$ cat config.mk
export PLATFORM = asap7
export DESIGN_NAME = estagio_busca_flat
export DESIGN_NICKNAME = d
export VERILOG_FILES = /design/src/rtl/estagio_busca_if.sv /design/src/rtl/estagio_busca.sv /design/src/flat_wrapper.sv
export SDC_FILE = /design/constraint.sdc
export NUM_CORES = 1
export LEC_CHECK = 0
export BUFFER_PORTS_ARGS = -buffer_cell BUFx2_ASAP7_75t_R
export CAP_MARGIN = 40
export CORE_UTILIZATION = 45
export CORNER = TC
export CTS_BUF_LIST = BUFx4_ASAP7_75t_R BUFx8_ASAP7_75t_R
export DETAILED_ROUTE_END_ITERATION = 7
export PLACE_DENSITY_LB_ADDON = 0.05
export SKIP_LAST_GASP = 1
export SLEW_MARGIN = 20
export SYNTH_ARGS = -nofsm -noshare
export SYNTH_HDL_FRONTEND = slang
export SYNTH_SLANG_ARGS = --single-unit
$ cat constraint.sdc
# times in ps, capacitances in fF
create_clock -name clk -period 490 [get_ports clk]
set_input_delay 98 -clock clk [delete_from_list [all_inputs] [get_ports clk]]
set_output_delay 98 -clock clk [all_outputs]
set_load 2 [all_outputs]
$ cat src/rtl/estagio_busca_if.sv
// Instruction-memory read bus between the fetch stage (master) and the memory (slave).
interface estagio_busca_if;
    logic [31:0] endereco;
    logic [31:0] instrucao;

    modport master (output endereco, input instrucao);
    modport slave  (input endereco, output instrucao);
endinterface

$ cat src/rtl/estagio_busca.sv
// Instruction-fetch stage: PC register, IF/ID pipeline register, stall/flush/redirect handling.
// Optional macro FETCH_STATS_EN adds the n_buscas fetched-instruction counter output.
module estagio_busca #(
    parameter int unsigned PROG_WORDS = 13,
    parameter logic [31:0] RESET_PC   = 32'h0
) (
    input  logic                  clk,
    input  logic                  rst_n,
    input  logic                  stall,
    input  logic                  flush,
    input  logic                  desvio,
    input  logic [31:0]           alvo_desvio,
    estagio_busca_if.master       imem,
    output logic [31:0]           if_id_instrucao,
    output logic [31:0]           if_id_pc4,
    output logic                  if_id_valido,
`ifdef FETCH_STATS_EN
    output logic [31:0]           n_buscas,
`endif
    output logic                  parado
);

    localparam logic [31:0] LIMITE = 32'(PROG_WORDS * 4);

    typedef enum logic {BUSCA, FIM} estado_t;

    estado_t     r_estado;
    logic [31:0] r_pc;
    logic [31:0] r_instrucao;
    logic [31:0] r_pc4;
    logic        r_valido;
    logic        r_parado;
    logic [31:0] w_pc4;
    logic [31:0] w_alvo;

    assign w_pc4  = r_pc + 32'd4;
    assign w_alvo = {alvo_desvio[31:2], 2'b00};

    always_ff @(posedge clk or negedge rst_n) begin
        if (!rst_n) begin
            r_estado    <= BUSCA;
            r_pc        <= RESET_PC;
            r_instrucao <= '0;
            r_pc4       <= '0;
            r_valido    <= 1'b0;
            r_parado    <= 1'b0;
        end else if (desvio) begin
            r_pc        <= w_alvo;
            r_instrucao <= '0;
            r_pc4       <= '0;
            r_valido    <= 1'b0;
            r_estado    <= (w_alvo < LIMITE) ? BUSCA : FIM;
            r_parado    <= !(w_alvo < LIMITE);
        end else if (stall) begin
            if (flush) begin
                r_instrucao <= '0;
                r_pc4       <= '0;
                r_valido    <= 1'b0;
            end
        end else if (r_estado == BUSCA) begin
            r_pc <= w_pc4;
            if (flush) begin
                r_instrucao <= '0;
                r_pc4       <= '0;
                r_valido    <= 1'b0;
            end else begin
                r_instrucao <= imem.instrucao;
                r_pc4       <= w_pc4;
                r_valido    <= 1'b1;
            end
            if (w_pc4 >= LIMITE) begin
                r_estado <= FIM;
                r_parado <= 1'b1;
            end
        end else begin
            r_instrucao <= '0;
            r_pc4       <= '0;
            r_valido    <= 1'b0;
        end
    end

`ifdef FETCH_STATS_EN
    logic [31:0] r_n_buscas;

    // Counts exactly the edges on which the BUSCA branch above loads a real instruction.
    always_ff @(posedge clk or negedge rst_n) begin
        if (!rst_n)
            r_n_buscas <= '0;
        else if (!desvio && !stall && !flush && r_estado == BUSCA)
            r_n_buscas <= r_n_buscas + 32'd1;
    end

    assign n_buscas = r_n_buscas;
`endif

    assign imem.endereco   = r_pc;
    assign if_id_instrucao = r_instrucao;
    assign if_id_pc4       = r_pc4;
    assign if_id_valido    = r_valido;
    assign parado          = r_parado;

endmodule

$ cat src/flat_wrapper.sv
// flat-port wrapper written by rule: the top's interface ports become plain ports
module estagio_busca_flat 
#(
    parameter int unsigned PROG_WORDS = 13,
    parameter logic [31:0] RESET_PC   = 32'h0
)
  (clk, rst_n, stall, flush, desvio, alvo_desvio, if_id_instrucao, if_id_pc4, if_id_valido, parado, imem_endereco, imem_instrucao);
  estagio_busca_if imem_i ();
  input  logic clk;
  input  logic rst_n;
  input  logic stall;
  input  logic flush;
  input  logic desvio;
  input  logic [31:0] alvo_desvio;
  output logic [31:0] if_id_instrucao;
  output logic [31:0] if_id_pc4;
  output logic if_id_valido;
  output logic parado;
  output wire logic [$bits(imem_i.endereco)-1:0] imem_endereco;
  input wire logic [$bits(imem_i.instrucao)-1:0] imem_instrucao;
  assign imem_endereco = imem_i.endereco;
  assign imem_i.instrucao = imem_instrucao;
  estagio_busca #(.PROG_WORDS(PROG_WORDS), .RESET_PC(RESET_PC)) u_core (.clk(clk), .rst_n(rst_n), .stall(stall), .flush(flush), .desvio(desvio), .alvo_desvio(alvo_desvio), .imem(imem_i), .if_id_instrucao(if_id_instrucao), .if_id_pc4(if_id_pc4), .if_id_valido(if_id_valido), .parado(parado));
endmodule
# --- After elaboration in Yosys (flattened, before gate mapping) ---
# Index checks and enable logic that the tools add are counted.
totals:
  ff_bits: 99
  latchBits: 0
  out_inout_bits: 98
  in_bits: 69
  ramBits: 0
  mem_count: 0
  mem_bits_ro: 0
classes:
  bitwise: 0
  reduce_logical: 4
  magnitude_cmp: 2
  shifts: 0
  addsub: 1
  mul: 0
  muxes: 26
  div_mod_pow: 0
  n_eq_ne: 3
ops:
  columns: ["cell", "count"]
  rows:
  - ["$mux 32", 12]
  - ["$add 32x3->32 const B", 1]
  - ["$ge 32x6->1 const B", 1]
  - ["$lt 32x6->1 const B", 1]
  - ["$mux 1", 14]
  - ["$ne 3x1->1 const B", 1]
  - ["$reduce_and 3->1", 1]
  - ["$ne 2x1->1 const B", 1]
  - ["$ne 2x2->1 const B", 1]
  - ["$reduce_and 2->1", 1]
  - ["$reduce_bool 2->1", 1]
  - ["$logic_not 1->1", 1]

# --- Depth between registers and ports, before layout ---
logic_depth:
  word_depth: 6
  depth_mapped: 9

# --- Least setup slack after synthesis ---
# No wires, ideal clock.
synth_path:
  path_kind: "register to register"
  start: "register u_core.r_pc[6], in the netlist u_core.imem.endereco[6]"
  end: "register u_core.r_parado, in the netlist u_core.parado"
  n_path_buf: 1
  arrival_time_ps: 386.0
  required_time_ps: 481.6
  stages_incl_launch_ff: 9
  setup_ps: 8.4
  path_slack_ps: 95.6
  cell_sequence: "DFFASRHQNx1 -> OR5x1 -> OR2x2 -> BUFx6f -> OR4x1 -> AO222x2 -> OR5x1 -> OR4x1 -> OA21x2"
synth_between:
  elab_chain_len: 4
synth_rtl:
  columns: ["element", "line", "text"]
  rows:
  - ["from (decl)", "estagio_busca.sv:28", "logic [31:0] r_pc;"]
  - ["from (signal assigned)", "estagio_busca.sv:48", "r_pc <= w_alvo;"]
  - ["from (signal assigned)", "estagio_busca.sv:61", "r_pc <= w_pc4;"]
  - ["$add 32x3->32", "estagio_busca.sv:36", "assign w_pc4 = r_pc + 32'd4;"]
  - ["$ge 32x6->1", "estagio_busca.sv:71", "if (w_pc4 >= LIMITE) begin"]
  - ["$reduce_bool 2->1 (no line)", null, null]
  - ["$reduce_and 3->1 (no line)", null, null]
  - ["to (signal assigned)", "estagio_busca.sv:53", "r_parado <= !(w_alvo < LIMITE);"]
  - ["to (decl)", "estagio_busca.sv:32", "logic r_parado;"]
# Every way passes these cells.
# A chain may end at the register's enable or synchronous reset.

# --- Worst setup path after layout ---
layout_path:
  start: "register u_core.r_pc[6], in the netlist u_core.imem.endereco[6]"
  end: "register u_core.r_estado"
layout_between:
  elab_chain_len: 6
layout_rtl:
  columns: ["element", "line", "text"]
  rows:
  - ["$add 32x3->32", "estagio_busca.sv:36", null]
  - ["$ge 32x6->1", "estagio_busca.sv:71", null]
  - ["$mux 1", "estagio_busca.sv:71", null]
  - ["$mux 1", "estagio_busca.sv:60", "end else if (r_estado == BUSCA) begin"]
  - ["$mux 1", "estagio_busca.sv:54", "end else if (stall) begin"]
  - ["$mux 1", "estagio_busca.sv:47", "end else if (desvio) begin"]
  - ["to (signal assigned)", "estagio_busca.sv:52", "r_estado <= (w_alvo < LIMITE) ? BUSCA : FIM;"]
  - ["to (decl)", "estagio_busca.sv:27", "estado_t r_estado;"]
# Every way passes these cells. The select of a mux whose other input is x is not followed.

==> impl_metrics.tcl <==
set metrics [dict create \
    status "completed" \
    final_antenna_net_count 0 \
    cts_buffers 9 \
    final_util 0.567 \
    syn2layout_area_growth_pct 24.2 \
    max_slew_margin 0.440 \
    cp.arrival_ps 499 \
    seqCellArea_um2 36.0 \
    rsz0062_at_grt "false" \
    finalMaxSlewViolations 0 \
    critical_path_buf_inv_count 0 \
    grt_pass1_wl_um 3160 \
    slowest_delay_ps 83 \
    ctsLongestPathBuffers 2 \
    routed_wl_um 2040 \
    std_cell_rows 48 \
    pin_count 167 \
    cpLargestDelayFamily "simple AND/OR/NAND/NOR gates" \
    worst_slack_ps 52.7 \
    critPathKind "reg2reg" \
    coreArea_um2 169 \
    synth_ff_type "DFFASRHQNx1" \
    max_clock_freq_ghz 2.29 \
    cts-htree-levels 3 \
    period_minus_slack_ps 437 \
    cts_resized 0 \
    die_x_um 15.1 \
    clock_skew_ps 5.00 \
    synth-seq-area-share 0.468 \
    finalHoldViolCount 0 \
    dp_hpwl_um 1530 \
    dp.cells 883 \
    synth.avg_cell_area_um2 0.138 \
    setup_viol 0 \
    via_count 6353 \
    firstDrtPassIters 4 \
    tns_ps 0 \
    viasPerCell 7.07 \
    critPathLaunchType "register" \
    slowest_stage "OR5x1" \
    ys_ff_latch 95 \
    clk_pin_slew_worst_paths_ps 27 \
    critPathRequiredTime_ps 552 \
    multiInputGateArea_um2 33.0 \
    endpoint_kind "register" \
    drtIter0Drc 172 \
    final_layout_size_suffix_gt1_frac 0.377 \
    ys_types 34 \
    grt_max_degree 59 \
    wl_per_cell_um 2.27 \
    diodes 0 \
    clock_latency_ps 67 \
    cts_tree "built" \
    synth-simple-area-share 0.185 \
    tightest_slew_ps 179 \
    dieArea_um2 227 \
    async_flop_share 1.00 \
    synthXorXnorAreaFrac 0.0292 \
    cts_sinks 95 \
    preCtsSetupSlack_ps 59.6 \
    leakagePower_nw 68.2 \
    vdd.ir_drop.worst_uv 1220 \
    layout.cells.non_filler 899 \
    grt.overflow.total 0 \
    cap_violations 0 \
    synth_comb_area_leader "compound AO/OA/AOI/OAI gates" \
    nFillCells 996 \
    drc_errors 0 \
    crit_fanout 9 \
    post-cts-setup-buffers 0 \
    path_cells "OR5x1 > OR2x2 > OR4x1 > AO222x2 > OR5x1 > OR4x1 > OA21x2" \
    hold_class "in2async" \
    port_buffers 160 \
    final_common_cell "BUFx2" \
    layout_common_cells "BUFx2, INVx1, DFFASRHQNx1, TIEHIx1, AO32x1" \
    grt_use_total 0.110 \
    place_congestion 0.552 \
    power_density_nw_per_um2 3830 \
    first_global_vias 6055 \
    finalCritPeriodShare 0.892 \
    synth_compound_area_frac 0.214 \
    synthAdderAreaFrac 0 \
    die_h_um 15.1 \
    syn_inst 558 \
    yosys_warnings 1 \
    num-nets-final 868 \
    cts_hold_buf 0 \
    cts_root_buf "BUFx4" \
    syn_area_um2 77.0 \
    initial_utilization 0.457 \
]
==> flip-flops by register name (all words and copies together), names as in the netlist <==
name / count
u_core.if_id_instrucao: 32
u_core.if_id_pc4: 30
u_core.imem.endereco: 30
u_core.if_id_valido: 1
u_core.parado: 1
u_core.r_estado: 1
==> cell type report <==
type,count,area share
inverter,105,0.0482
clock inverter,4,0.00290
sequential,95,0.376
tie,99,0.0453
multi-input combinational,313,0.345
tap,96,0.0293
timing repair buffer,176,0.141
clock buffer,11,0.0117
==> stage by stage <==
stage	hold slack (ps)	total power, mW	instance area [um2]
4_1_cts	41.4	0.368	95.3
2_1_floorplan	71.6	0.223	81.2
6_report	33.4	0.367	95.7
3_3_place_gp	67.4	0.251	93.9
5_1_grt	29.2	0.381	95.7
3_5_place_dp	68.0	0.251	93.9
==> synth_stat cells (all sizes together), types with 2 or more instances <==
cell / instances / share of area
OR3: 22 / 0.025
AO21: 37 / 0.042
NOR2: 8 / 0.0091
AO221: 2 / 0.0038
NAND2: 15 / 0.017
AO33: 7 / 0.013
INV: 105 / 0.060
XNOR2: 14 / 0.029
AND3: 19 / 0.022
AND2: 42 / 0.048
AOI21: 7 / 0.011
AO32: 45 / 0.068
OR2: 12 / 0.014
OR5: 9 / 0.014
BUF: 43 / 0.043
OR4: 18 / 0.024
OAI22: 4 / 0.0076
DFFASRHQN: 95 / 0.47
OA211: 9 / 0.014
NOR3: 5 / 0.010
OA21: 23 / 0.030
OAI21: 6 / 0.0091
==> per-layer routing <==
metal	vias up	wire [um]	global-route usage
M4	104	209	0.0270
M7	-	0	0
M1	2308	-	-
M3	481	1000	0.228
M5	0	99	0.0402
M6	0	0	0
M2	3460	730	0.241
==> power breakdown <==
| group | switching, mW | internal [mW] | total (mW) | leakage, nW |
|---|---|---|---|---|
| clock | 0.0755 | 0.0433 | 0.119 | 1.59 |
| sequential | 0.00916 | 0.151 | 0.160 | 14.6 |
| combinational | 0.0489 | 0.0391 | 0.0880 | 52.0 |
==> cell families after synthesis <==
group,after synthesis
AOI/OAI and AO/OA,147
xor gates and xnor gates,14
buffers and inverters,148
DFF,95
other,2
and+or+nand+nor,152
==> final timing paths <==
| check | startpoint | end | slack, ps | cells past startpoint |
|---|---|---|---|---|
| setup / recovery | u_core.imem.endereco[6] | u_core.r_estado | 53 | 7 |
| hold / removal | rst_n | u_core.if_id_instrucao[28] | 33 | 1 |
| setup reg to reg | u_core.imem.endereco[6] | u_core.r_estado | 53 | 7 |
| hold reg to reg | u_core.if_id_pc4[8] | u_core.if_id_pc4[8] | 67 | 2 |
| max in group asynchronous | rst_n | u_core.imem.endereco[9] | 320 | 3 |
| min in group clk | flush | u_core.if_id_pc4[4] | 44 | 2 |
==> worst register-to-register path, stage by stage, from the launching register on <==
cell	delay [ps]
DFFASRHQNx1	81
OR5x1	84
OR2x2	50
OR4x1	57
AO222x2	50
OR5x1	48
OR4x1	38
OA21x2	26
Note: power is estimated with default switching activity, not from simulation.
